==> config.mk <==
export PLATFORM = ihp-sg13g2
export DESIGN_NAME = interp_upsampler_flat
export DESIGN_NICKNAME = d
export VERILOG_FILES = /design/src/rtl/interp_upsampler_if.sv /design/src/rtl/interp_upsampler.sv /design/src/flat_wrapper.sv
export SDC_FILE = /design/constraint.sdc
export NUM_CORES = 1
export LEC_CHECK = 0
export BUFFER_PORTS_ARGS = -buffer_cell sg13g2_buf_2
export CAP_MARGIN = 10
export CORE_ASPECT_RATIO = 1.5
export CORE_MARGIN = 17
export CORE_UTILIZATION = 43
export DETAILED_ROUTE_END_ITERATION = 10
export PLACE_DENSITY_LB_ADDON = 0.1
export SLEW_MARGIN = 15
export SYNTH_ARGS = -nofsm -noshare
export SYNTH_HDL_FRONTEND = slang
export SYNTH_SLANG_ARGS = --single-unit
==> constraint.sdc <==
create_clock -name clk -period 10.9 [get_ports clk]
set_input_delay 0.545 -clock clk [delete_from_list [all_inputs] [get_ports clk]]
set_output_delay 0.545 -clock clk [all_outputs]
set_load 0.02 [all_outputs]
==> src/rtl/interp_upsampler_if.sv <==
// rtl/interp_upsampler_if.sv - sample-in / sample-out handshake bundle for interp_upsampler
interface interp_upsampler_if #(
   parameter int BIT_WIDTH = 32
);
   logic                 in_valid;
   logic                 in_ready;
   logic [BIT_WIDTH-1:0] d;
   logic                 out_valid;
   logic                 out_ready;
   logic [BIT_WIDTH-1:0] q;

   modport master (
      output in_valid, d, out_ready,
      input  in_ready, out_valid, q
   );

   modport slave (
      input  in_valid, d, out_ready,
      output in_ready, out_valid, q
   );
endinterface

==> src/rtl/interp_upsampler.sv <==
// rtl/interp_upsampler.sv - linear-interpolating 2^s upsampler; INTERP_ROUND_EN selects round-half-up output
// Each accepted sample produces 2^s outputs ramping from the previous sample to the new one.
module interp_upsampler #(
   parameter int BIT_WIDTH = 32,
   parameter int MAX_SHIFT = 4
) (
   input  logic                clk,
   input  logic                rst_n,
   input  logic                sclr,
   input  logic [2:0]          interp_sel,
   output logic                busy,
   interp_upsampler_if.slave   bus
);
   localparam int DW = BIT_WIDTH + 1;
   localparam int AW = BIT_WIDTH + 1 + MAX_SHIFT;
   localparam int SW = $clog2(MAX_SHIFT + 1);
   localparam int KW = MAX_SHIFT + 1;

   typedef enum logic {ST_IDLE, ST_RUN} state_t;

   state_t                      r_state, w_state_nx;
   logic signed [BIT_WIDTH-1:0] r_prev, w_prev_nx;
   logic signed [DW-1:0]        r_delta, w_delta_nx;
   logic signed [AW-1:0]        r_acc, w_acc_nx;
   logic [KW-1:0]               r_k, w_k_nx;
   logic [SW-1:0]               r_s, w_s_nx;

   logic [SW-1:0]               w_sel_clip;
   logic signed [DW-1:0]        w_delta_new;
   logic signed [AW-1:0]        w_prev_acc;
   logic signed [AW-1:0]        w_delta_new_ext;
   logic signed [AW-1:0]        w_delta_ext;
   logic signed [AW-1:0]        w_acc_out;
   logic                        w_last;

   assign w_sel_clip = ({29'd0, interp_sel} > 32'(MAX_SHIFT)) ? SW'(MAX_SHIFT) : SW'(interp_sel);

   // One extra bit so a full-scale negative-to-positive step cannot wrap.
   assign w_delta_new     = {bus.d[BIT_WIDTH-1], bus.d} - {r_prev[BIT_WIDTH-1], r_prev};
   assign w_prev_acc      = {{(AW-BIT_WIDTH){r_prev[BIT_WIDTH-1]}}, r_prev} <<< w_sel_clip;
   assign w_delta_new_ext = {{MAX_SHIFT{w_delta_new[DW-1]}}, w_delta_new};
   assign w_delta_ext     = {{MAX_SHIFT{r_delta[DW-1]}}, r_delta};
   assign w_last          = (r_k == (KW'(1) << r_s));

`ifdef INTERP_ROUND_EN
   // Half-LSB bias; evaluates to zero when r_s is 0, so pass-through is exact.
   assign w_acc_out = r_acc + ((AW'(1) << r_s) >> 1);
`else
   assign w_acc_out = r_acc;
`endif

   assign bus.q         = BIT_WIDTH'(w_acc_out >>> r_s);
   assign bus.in_ready  = (r_state == ST_IDLE);
   assign bus.out_valid = (r_state == ST_RUN);
   assign busy          = (r_state == ST_RUN);

   always_comb begin
      w_state_nx = r_state;
      w_prev_nx  = r_prev;
      w_delta_nx = r_delta;
      w_acc_nx   = r_acc;
      w_k_nx     = r_k;
      w_s_nx     = r_s;
      case (r_state)
         ST_IDLE: begin
            if (bus.in_valid) begin
               w_state_nx = ST_RUN;
               w_s_nx     = w_sel_clip;
               w_delta_nx = w_delta_new;
               w_acc_nx   = w_prev_acc + w_delta_new_ext;
               w_k_nx     = KW'(1);
               w_prev_nx  = bus.d;
            end
         end
         ST_RUN: begin
            if (bus.out_ready) begin
               if (w_last) begin
                  w_state_nx = ST_IDLE;
               end else begin
                  w_acc_nx = r_acc + w_delta_ext;
                  w_k_nx   = r_k + KW'(1);
               end
            end
         end
         default: w_state_nx = ST_IDLE;
      endcase
   end

   always_ff @(posedge clk or negedge rst_n) begin
      if (!rst_n) begin
         r_state <= ST_IDLE;
         r_prev  <= '0;
         r_delta <= '0;
         r_acc   <= '0;
         r_k     <= '0;
         r_s     <= '0;
      end else if (sclr) begin
         r_state <= ST_IDLE;
         r_prev  <= '0;
         r_delta <= '0;
         r_acc   <= '0;
         r_k     <= '0;
         r_s     <= '0;
      end else begin
         r_state <= w_state_nx;
         r_prev  <= w_prev_nx;
         r_delta <= w_delta_nx;
         r_acc   <= w_acc_nx;
         r_k     <= w_k_nx;
         r_s     <= w_s_nx;
      end
   end
endmodule
==> src/flat_wrapper.sv <==
// flat-port wrapper written by rule: the top's interface ports become plain ports
module interp_upsampler_flat 
#(
   parameter int BIT_WIDTH = 32,
   parameter int MAX_SHIFT = 4
)
  (clk, rst_n, sclr, interp_sel, busy, bus_in_valid, bus_d, bus_out_ready, bus_in_ready, bus_out_valid, bus_q);
  interp_upsampler_if #(.BIT_WIDTH(BIT_WIDTH)) bus_i ();
  input  logic clk;
  input  logic rst_n;
  input  logic sclr;
  input  logic [2:0] interp_sel;
  output logic busy;
  input wire logic [$bits(bus_i.in_valid)-1:0] bus_in_valid;
  input wire logic [$bits(bus_i.d)-1:0] bus_d;
  input wire logic [$bits(bus_i.out_ready)-1:0] bus_out_ready;
  output wire logic [$bits(bus_i.in_ready)-1:0] bus_in_ready;
  output wire logic [$bits(bus_i.out_valid)-1:0] bus_out_valid;
  output wire logic [$bits(bus_i.q)-1:0] bus_q;
  assign bus_i.in_valid = bus_in_valid;
  assign bus_i.d = bus_d;
  assign bus_i.out_ready = bus_out_ready;
  assign bus_in_ready = bus_i.in_ready;
  assign bus_out_valid = bus_i.out_valid;
  assign bus_q = bus_i.q;
  interp_upsampler #(.BIT_WIDTH(BIT_WIDTH), .MAX_SHIFT(MAX_SHIFT)) u_core (.clk(clk), .rst_n(rst_n), .sclr(sclr), .interp_sel(interp_sel), .busy(busy), .bus(bus_i));
endmodule
==> results of run 1 <==
registers in the layout, summed over array words and instances, names as in the netlist:
register and count:
u_core.bus.out_valid 1, u_core.r_acc 37, u_core.r_delta 33, u_core.r_k 5, u_core.r_prev 32, u_core.r_s 3
Yosys cell counts (6+ instances only):
| master | instances |
|---|---|
| buf_1 | 182 |
| and3_1 | 14 |
| a21oi_1 | 104 |
| a22oi_1 | 76 |
| buf_4 | 27 |
| or3_1 | 6 |
| or2_1 | 25 |
| nand2_1 | 164 |
| buf_16 | 6 |
| o21ai_1 | 158 |
| or2_2 | 6 |
| buf_2 | 50 |
| nor2b_1 | 48 |
| nor3_1 | 40 |
| a21oi_2 | 6 |
| inv_1 | 118 |
| nand2b_1 | 60 |
| xnor2_1 | 122 |
| mux4_1 | 18 |
| nand3_1 | 46 |
| a21o_1 | 44 |
| or4_1 | 8 |
| nand3b_1 | 9 |
| nor4_1 | 19 |
| dfrbpq_1 | 111 |
| and4_1 | 11 |
| and2_1 | 41 |
| xor2_1 | 48 |
| nor2_1 | 114 |
| a221oi_1 | 42 |
| buf_8 | 21 |
| nand4_1 | 36 |
| mux2_1 | 140 |
metal layers:
layer	track usage	vias up	part of all wire
Metal1	-	6588	-
Metal2	0.227	5843	0.55
Metal3	0.135	218	0.43
Metal4	0.00278	0	0.026
Metal5	0	-	0
through the flow:
stage	util	cells	total power [W]	hold slack [ns]
final	0.426	1890	0.00166	0.301
after detailed placement	0.412	1872	0.00131	0.292
after floorplan	-	1959	0.00120	0.290
after global placement	0.412	1872	0.00131	0.289
after global routing	0.426	1890	0.00176	0.323
after CTS	0.426	1890	0.00168	0.302
cell families (layout without fill, tap and decap cells):
kind of cell / Yosys count / count (layout) / share of synthesized area
AO/OA/AOI/OAI: 433 / 433 / 0.177
flip-flops: 111 / 111 / 0.214
buffers and inverters: 405 / 336 / 0.141
AND/OR/NAND/NOR: 677 / 677 / 0.241
multiplexers: 163 / 163 / 0.131
XOR/XNOR: 170 / 170 / 0.0970
final cells by class:
| class | count | area [µm²] |
|---|---|---|
| inverters | 119 | 650 |
| repair buffers | 199 | 1580 |
| clock buffers | 17 | 771 |
| clock inverters | 1 | 5.44 |
| flip-flops and latches | 111 | 5440 |
| multi-input cells | 1443 | 16400 |
| fillers | 3797 | 33600 |
where the power goes:
group | internal (W) | total (W) | switching (W)
combinational | 0.000276 | 0.000614 | 0.000339
clock | 0.000226 | 0.000356 | 0.000128
sequential | 0.000631 | 0.000691 | 0.0000602
critical path, delay by kind of cell:
family | cells | cell delay, ns
AO/OA/AOI/OAI | 10 | 1.83
AND/OR/NAND/NOR | 7 | 1.03
buffers and inverters | 3 | 0.74
multiplexers | 2 | 0.48
XOR/XNOR | 1 | 0.10
worst max path at each step:
stage                             to  cells past startpoint
floorplan           u_core.r_acc[34]                     27
global placement    u_core.r_acc[34]                     23
detailed placement  u_core.r_acc[34]                     23
CTS                 u_core.r_acc[34]                     23
global route        u_core.r_acc[34]                     23
finish              u_core.r_acc[34]                     23
==> results_dict.tcl, run 1 <==
set metrics [dict create \
    path_common_cell "o21ai_1" \
    syn_inst 1959 \
    max_freq_mhz 217 \
    synth.avg_cell_area_um2 13.0 \
    slew_viol_final 0 \
    synth_top_cell_area_share 0.214 \
    yosys.area.top_type "dfrbpq_1" \
    yosys_warnings 1 \
    cp_slowest_cell "a221oi_1" \
    timing.final.crit_share 0.423 \
    criticalPathCategory "input pin to flop" \
    cts_tree "built" \
    die_h_um 332 \
    synth.distinct_cells 47 \
    row_count 78 \
    path_cells "buf_2, nor2b_1, buf_1, buf_1, mux4_1, o21ai_1, nor3_1, nand3_1, o21ai_1, nor3_1, o21ai_1, or2_2, a221oi_1, o21ai_1, a21o_2, a21o_2, a221oi_1, nor2_2, a221oi_1, nand2_2, mux2_1, xor2_1, a21o_1" \
    cts-root-buf "buf_16" \
    syn-num-nets 1999 \
    grt-ovfl-total 0 \
    nNetsFinal 1931 \
    cpPeakStageDelay_ns 0.36 \
    skew_ns 0.0160 \
    core_um2 58400 \
    wl_metal3_um 22200 \
    critPathMaxFanout 8 \
    metal4_length_um 1380 \
    ys_seq_area_frac 0.214 \
    hold_class "flop to flop" \
    wl_metal2_um 28600 \
    placement.io_buffers 74 \
    fin_area_um2 24900 \
    vias 12600 \
    min_from "u_core.r_prev[3]" \
    clockBufferDepth 2 \
    finalSetupViolCount 0 \
    area_delta_synth_final_pct -2.27 \
    clk_pin_slew_ns 0.03 \
    end_kind "flop" \
    wl_per_cell_um 27.6 \
    violations "max-fanout violations" \
    design.die.area_um2 77200 \
    numCtsBuffers 17 \
    gp_congestion 0.474 \
    cp_data_arrival_time_ns 4.73 \
    dr.pass1.iters 4 \
    synth-seq-cells 111 \
    cts_post_setup_buffers_inserted 0 \
    grt_pass1_wl_um 82400 \
    drt_iter0_drc 742 \
    period_needed_ns 4.61 \
    whs_path_depth 2 \
    cts_resized 0 \
    holdPathEnd "u_core.r_prev[3]" \
    ios 75 \
    reg2reg_slack_ns 6.59 \
    synthFlopType "dfrbpq_1" \
    drc_errors 0 \
    rsz0062_at_grt "false" \
    r2r_end "u_core.r_acc[34]" \
    taps 0 \
    layout-drive-gt1-share 0.0751 \
    grt_pass1_vias 12500 \
    final.setup.tns_ns 0 \
    clk_latency_ns 0.23 \
    dpl-instance-area_um2 24100 \
    hpwl_um 42800 \
    mostFrequentLayoutCell "nand2_1" \
    synthTopCellsByArea "dfrbpq_1 (21%), mux2_1 (10%), xnor2_1 (7.0%)" \
    crit-reg2reg-launch "u_core.r_prev[6]" \
    startpoint "interp_sel[0]" \
    start_util 0.435 \
    pre_cts_slack_ns 6.04 \
    route.antenna.remaining_nets 0 \
    outcome "complete, but fails checks" \
    power.leakage_nw 2180 \
    drv_fanout 1 \
    maxCapViolCount 0 \
    antenna_found_initial 0 \
    worst_pin_slew_ns 0.449 \
    clock-sinks 111 \
    routed_wl_um 52100 \
    r2r_cells 20 \
    synth_area_um2 25500 \
    grt_use_total 0.0888 \
    power.density_nw_per_um2 66.8 \
    grt_max_degree 17 \
    final_cell_mix "nand2_1 (164), o21ai_1 (158), mux2_1 (140)" \
    hold_buffers 0 \
    vias_per_cell 6.69 \
    n_antenna_cell 0 \
    cts_max_level 4 \
    startpoint_type "input pin" \
    die_w_um 233 \
    finalHoldViolCount 0 \
    worst-endpoint-required_ns 11.02 \
    ir_drop_v 0.00715 \
    slew_headroom 0.821 \
    final.setup.worst_slack_ns 6.29 \
]
No activity file was read; power rests on OpenSTA's default activity.
==> run 2: changes to the inputs <==
- ABC_AREA: unset -> 1
- clock period: 10.9 -> 4.7 ns (I/O delays scaled with it)
==> run 2 against run 1 <==
Effect of this change: the run still ends with max-fanout violations unresolved; area after synthesis shrank 17%; clock skew grew 0.0058 ns; worst hold slack lost 0.21 ns; power grew 110%; critical path type is now flop to flop; worst setup slack lost 5.2 ns.
==> results_dict.tcl, run 2 <==
set metrics [dict create \
    hold_class "input pin to flop" \
    yosys_warnings 1 \
    timing.hold.ws_ns 0.0925 \
    cts-root-buf "buf_8" \
    grt_use_total 0.0888 \
    n_antenna_cell 0 \
    criticalPathCategory "flop to flop" \
    cts_tree "built" \
    antenna_found_initial 0 \
    grt_pass1_wl_um 69700 \
    syn-num-nets 2065 \
    synthXorXnorAreaFrac 0.0383 \
    wl_metal3_um 20500 \
    skew_ns 0.0218 \
    cp_slowest_cell "dfrbpq_1" \
    rsz0062_at_grt "false" \
    dr.pass1.iters 5 \
    cts_post_setup_buffers_inserted 0 \
    gp_congestion 0.459 \
    hpwl_um 37000 \
    critPathMaxFanout 8 \
    cpPeakStageDelay_ns 0.26 \
    synth.distinct_cells 35 \
    pre_cts_slack_ns 1.01 \
    period_needed_ns 3.61 \
    design.die.area_um2 65900 \
    start_util 0.437 \
    hold_buffers 0 \
    syn_inst 2025 \
    power.density_nw_per_um2 157 \
    grt_pass1_vias 11800 \
    synth_top_cell_area_share 0.256 \
    slew_headroom 0.873 \
    grt-ovfl-total 0 \
    worst_pin_slew_ns 0.317 \
    finalNonFillerCells 2118 \
    max_freq_mhz 277 \
    synth_comb_area_leader "simple AND/OR/NAND/NOR gates" \
    grt_max_degree 17 \
    yosys.area_share.simple 0.410 \
    post-route-util 0.462 \
    cts_resized 0 \
    synth_area_um2 21200 \
    synthTopCellsByArea "dfrbpq_1 (26%), nand2_1 (19%), o21ai_1 (10%)" \
    slew_viol_final 0 \
    top_regs "u_core.r_acc (37), u_core.r_delta (33), u_core.r_prev (32)" \
    violations "max-fanout violations" \
    route.antenna.remaining_nets 0 \
    nFillCells 3233 \
    taps 0 \
    wl_per_cell_um 20.7 \
    final.setup.worst_slack_ns 1.09 \
    path_common_cell "nand2_2" \
    die_h_um 306 \
    startpoint_type "flop" \
    yosys-top-cells-count "nand2_1 (551), inv_1 (268), o21ai_1 (236), nor2_1 (181), nand3_1 (137)" \
    clk_pin_slew_ns 0.03 \
    synth_compound_area_frac 0.169 \
    cts_max_level 4 \
    vias_per_cell 5.62 \
    largest-register "u_core.r_acc" \
    cp_data_arrival_time_ns 3.81 \
    drc_errors 0 \
    ir_drop_v 0.00368 \
    final.setup.tns_ns 0 \
    worst-endpoint-required_ns 4.90 \
    power.leakage_nw 1690 \
    vias 11900 \
    synth.avg_cell_area_um2 10.5 \
    placedCellCount 2092 \
    area_delta_synth_final_pct 5.79 \
    row_count 71 \
    yosysMostFrequentCell "nand2_1" \
    timing.final.crit_share 0.768 \
    die_w_um 215 \
    wl_metal2_um 22500 \
    final_cell_mix "nand2_1 (551), inv_1 (269), o21ai_1 (236)" \
    synthFlopType "dfrbpq_1" \
    numCtsBuffers 17 \
    ys_seq_area_frac 0.256 \
    drv_fanout 1 \
    yosys-mux-area-fraction 0.00171 \
    clock-sinks 111 \
    clk_latency_ns 0.33 \
    yosys.area.top_type "dfrbpq_1" \
    end_kind "flop" \
    maxCapViolCount 0 \
    finalSetupViolCount 0 \
    finalHoldViolCount 0 \
    largest_reg_flops 37 \
    clockBufferDepth 2 \
    layout-drive-gt1-share 0.0812 \
    routed_wl_um 43800 \
    nNetsFinal 2159 \
    placement.io_buffers 74 \
    core_um2 48600 \
    drt_iter0_drc 516 \
    outcome "complete, but fails checks" \
    metal4_length_um 798 \
    mostFrequentLayoutCell "nand2_1" \
    ios 75 \
    synth-seq-cells 111 \
]
## run 2: cell count changes in the layout (fill, tap and decap cells not counted), sizes merged, moves of 29 or more
cell and change:
nor2 +71, a22oi -52, xor2 -32, o21ai +78, xnor2 -82, inv +156, nand4 -34, nand3 +91
a21o -39, a221oi -38, and2 -31, mux2 -143, nand2 +443, or2 -29
## run 2: final timing paths
check / cells past startpoint / slack, ns / start / endpoint
hold / removal: 3 / 0.09 / bus_d[2] / u_core.r_prev[2]
max in group asynchronous: 5 / 3.43 / rst_n / u_core.r_acc[31]
hold reg to reg: 1 / 0.30 / u_core.r_k[4] / u_core.r_k[4]
setup / recovery: 46 / 1.09 / u_core.r_prev[1] / u_core.r_acc[36]
min in group asynchronous: 1 / 0.21 / rst_n / u_core.r_prev[6]
setup reg to reg: 46 / 1.09 / u_core.r_prev[1] / u_core.r_acc[36]
## run 2: cells by family after synthesis
group / after synthesis
XOR/XNOR: 56
buffers and inverters: 388
flip-flops: 111
AO/OA/AOI/OAI: 384
AND/OR/NAND/NOR: 1084
multiplexers: 2
## run 2: layout make-up
| cell class | instances | area, µm² | share of cell area |
|---|---|---|---|
| Clock buffer | 17 | 749 | 0.0334 |
| Clock inverter | 1 | 5.44 | 0.000243 |
| Inverter | 275 | 1540 | 0.0686 |
| Multi-Input combinational cell | 1526 | 13100 | 0.585 |
| Sequential cell | 111 | 5440 | 0.242 |
| Timing Repair Buffer | 188 | 1570 | 0.0700 |
## run 2: power by group
group          internal (W)  total (W)  switching, W
Combinational      0.000429    0.00118      0.000746
Sequential          0.00145    0.00154     0.0000888
Clock              0.000513   0.000799      0.000285
Total               0.00240    0.00352       0.00112
## run 2: through the flow
step	area, µm²	total power [W]
after global placement	21500	0.00272
after detailed placement	21500	0.00274
final	22400	0.00352
after CTS	22300	0.00354
after global routing	22400	0.00376
after floorplan	21200	0.00243
## run 2: worst max-delay path, delay by kind of cell (launching register included)
family             cells  cell delay [ns]
AOI/OAI and AO/OA      1             0.08
DFF                    1             0.26
and+or+nand+nor       45             3.11
## run 2: layer usage
layer	vias to the layer above	global-route usage	part of all wire
Metal1	6618	-	-
Metal2	5151	0.205	0.51
Metal3	141	0.154	0.47
Metal4	0	0.000130	0.018
Metal5	-	0	0
==> run 3: changes to the inputs <==
- clock period: 4.7 -> 3.7 ns (I/O delays scaled with it)
==> run 3 against run 2 <==
Effect of this change: the flow still finishes with violations (max-fanout violations); sequential cell count unchanged; die area unchanged; cell count grew 1.3%; first-iteration DRC count shrank 3.9%; clock-buffer cell count did not move; utilization up 0.58 points; combinational power rose by 29%; routed wire length is 0.50% higher; sequential power is 27% higher; critical path type unchanged; highest routed layer unchanged.
==> results_dict.tcl, run 3 (synthesized netlist as in run 2, its figures left out) <==
set metrics [dict create \
    outcome "complete, but fails checks" \
    violations "max-fanout violations" \
    maxCapViolCount 0 \
    cts_tree "built" \
    dr.pass1.iters 4 \
    ios 75 \
    worst_pin_slew_ns 0.326 \
    timing.final.crit_share 0.929 \
    period_needed_ns 3.44 \
    clk_pin_slew_ns 0.03 \
    hpwl_um 37000 \
    hold_buffers 0 \
    criticalPathCategory "flop to flop" \
    grt_max_degree 17 \
    vias_per_cell 5.64 \
    layout-drive-gt1-share 0.0993 \
    pre_cts_slack_ns 0.119 \
    ir_drop_v 0.0208 \
    finalSetupViolCount 0 \
    gp_congestion 0.460 \
    max_freq_mhz 291 \
    drv_fanout 1 \
    drt_iter0_drc 496 \
    highest_layer "Metal4" \
    grt_pass1_vias 12000 \
    die_w_um 215 \
    skew_ns 0.00466 \
    grt-ovfl-total 0 \
    drc_errors 0 \
    clock-sinks 111 \
    die_h_um 306 \
    final.setup.worst_slack_ns 0.262 \
    cp_slowest_cell "dfrbpq_2" \
    wl_metal3_um 20700 \
    mostFrequentLayoutCell "nand2_1" \
    power.density_nw_per_um2 198 \
    placement.io_buffers 74 \
    start_util 0.437 \
    r2r_cells 40 \
    area_delta_synth_final_pct 7.13 \
    row_count 71 \
    routed_wl_um 44000 \
    nNetsFinal 2187 \
    worst-endpoint-required_ns 3.90 \
    cpPeakStageDelay_ns 0.21 \
    finalHoldViolCount 0 \
    grt_pass1_wl_um 69800 \
    power.leakage_nw 1670 \
    wl_metal2_um 22600 \
    n_antenna_cell 0 \
    whs_path_depth 3 \
    largest-register "u_core.r_acc" \
    core_um2 48600 \
    clockBufferDepth 2 \
    hold_class "input pin to flop" \
    grt_use_total 0.0881 \
    power_w 0.00449 \
    cp_data_arrival_time_ns 3.64 \
    startpoint_type "flop" \
    wl_per_cell_um 20.5 \
    end_kind "flop" \
    slew_viol_final 0 \
    numCtsBuffers 17 \
    route.antenna.remaining_nets 0 \
    final_cell_mix "nand2_1 (521), inv_1 (268), o21ai_1 (236)" \
    metal4_length_um 713 \
    largest_reg_flops 37 \
    top_regs "u_core.r_acc (37), u_core.r_delta (33), u_core.r_prev (32)" \
    design.die.area_um2 65900 \
    taps 0 \
    antenna_found_initial 0 \
    slew_headroom 0.870 \
    critPathMaxFanout 3 \
    vias 12100 \
    cts-root-buf "buf_8" \
    clk_latency_ns 0.31 \
    cts_max_level 4 \
]
## run 3: changes by cell type in the layout (fill, tap and decap cells not counted), moves of 2 or more
cell / previous run / this run
nand2_2: 60 / 90
nor2_2: 7 / 9
nor2_1: 181 / 179
buf_1: 106 / 140
dfrbpq_2: 0 / 4
dfrbpq_1: 111 / 107
nand2_1: 551 / 521
dlygate4sd3_1: 8 / 0
## run 3: power breakdown
group | switching, W | internal, W | total, W
Clock | 0.000360 | 0.000649 | 0.00101
Combinational | 0.000961 | 0.000559 | 0.00152
Sequential | 0.000111 | 0.00185 | 0.00196
## run 3: path summary, 6_finish.rpt
path	slack, ns	to	startpoint
worst max register to register	0.26	u_core.r_acc[35]	u_core.r_acc[1]
worst min register to register	0.30	u_core.r_delta[11]	u_core.r_delta[11]
worst min-delay path	0.05	u_core.r_prev[24]	bus_d[24]
max in group asynchronous	2.61	u_core.r_acc[30]	rst_n
min in group asynchronous	0.14	u_core.r_delta[3]	rst_n
worst max-delay path	0.26	u_core.r_acc[35]	u_core.r_acc[1]
## run 3: per-layer routing
layer	vias up	track usage
Metal5	-	0
Metal4	0	0
Metal3	136	0.153
Metal2	5294	0.203
Metal1	6665	-
## run 3: layout make-up
class / count / area (µm²)
Clock inverter: 1 / 5.44
Clock buffer: 17 / 749
Fill cell: 3246 / 25900
Multi-Input combinational cell: 1526 / 13300
Sequential cell: 111 / 5450
Inverter: 275 / 1540
Timing Repair Buffer: 216 / 1720
## run 3: timing repair
action,4_1_cts,5_1_grt
endpoints found under the hold margin,0,0
gates resized for setup,0,40
setup buffers,0,31
endpoints found under the setup margin,0,9
## run 3: through the flow
| stage | TNS (ns) | utilization | std cells | hold slack, ns | instance area (µm²) |
|---|---|---|---|---|---|
| 2_1_floorplan | 0 | - | 2025 | 0.272 | 21200 |
| 3_3_place_gp | 0 | 0.445 | 2097 | 0.291 | 21600 |
| 3_5_place_dp | 0 | 0.445 | 2097 | 0.294 | 21600 |
| 4_1_cts | 0 | 0.460 | 2115 | 0.0137 | 22400 |
| 5_1_grt | -0.0305 | 0.468 | 2146 | 0.0101 | 22700 |
| 6_report | 0 | 0.468 | 2146 | 0.0467 | 22700 |
## run 3: critical path: cells and delay by family, from the launching register on
kind	cells	cell delay [ns]
XOR/XNOR	1	0.12
AO/OA/AOI/OAI	1	0.08
AND/OR/NAND/NOR	38	2.90
flip-flops	1	0.21
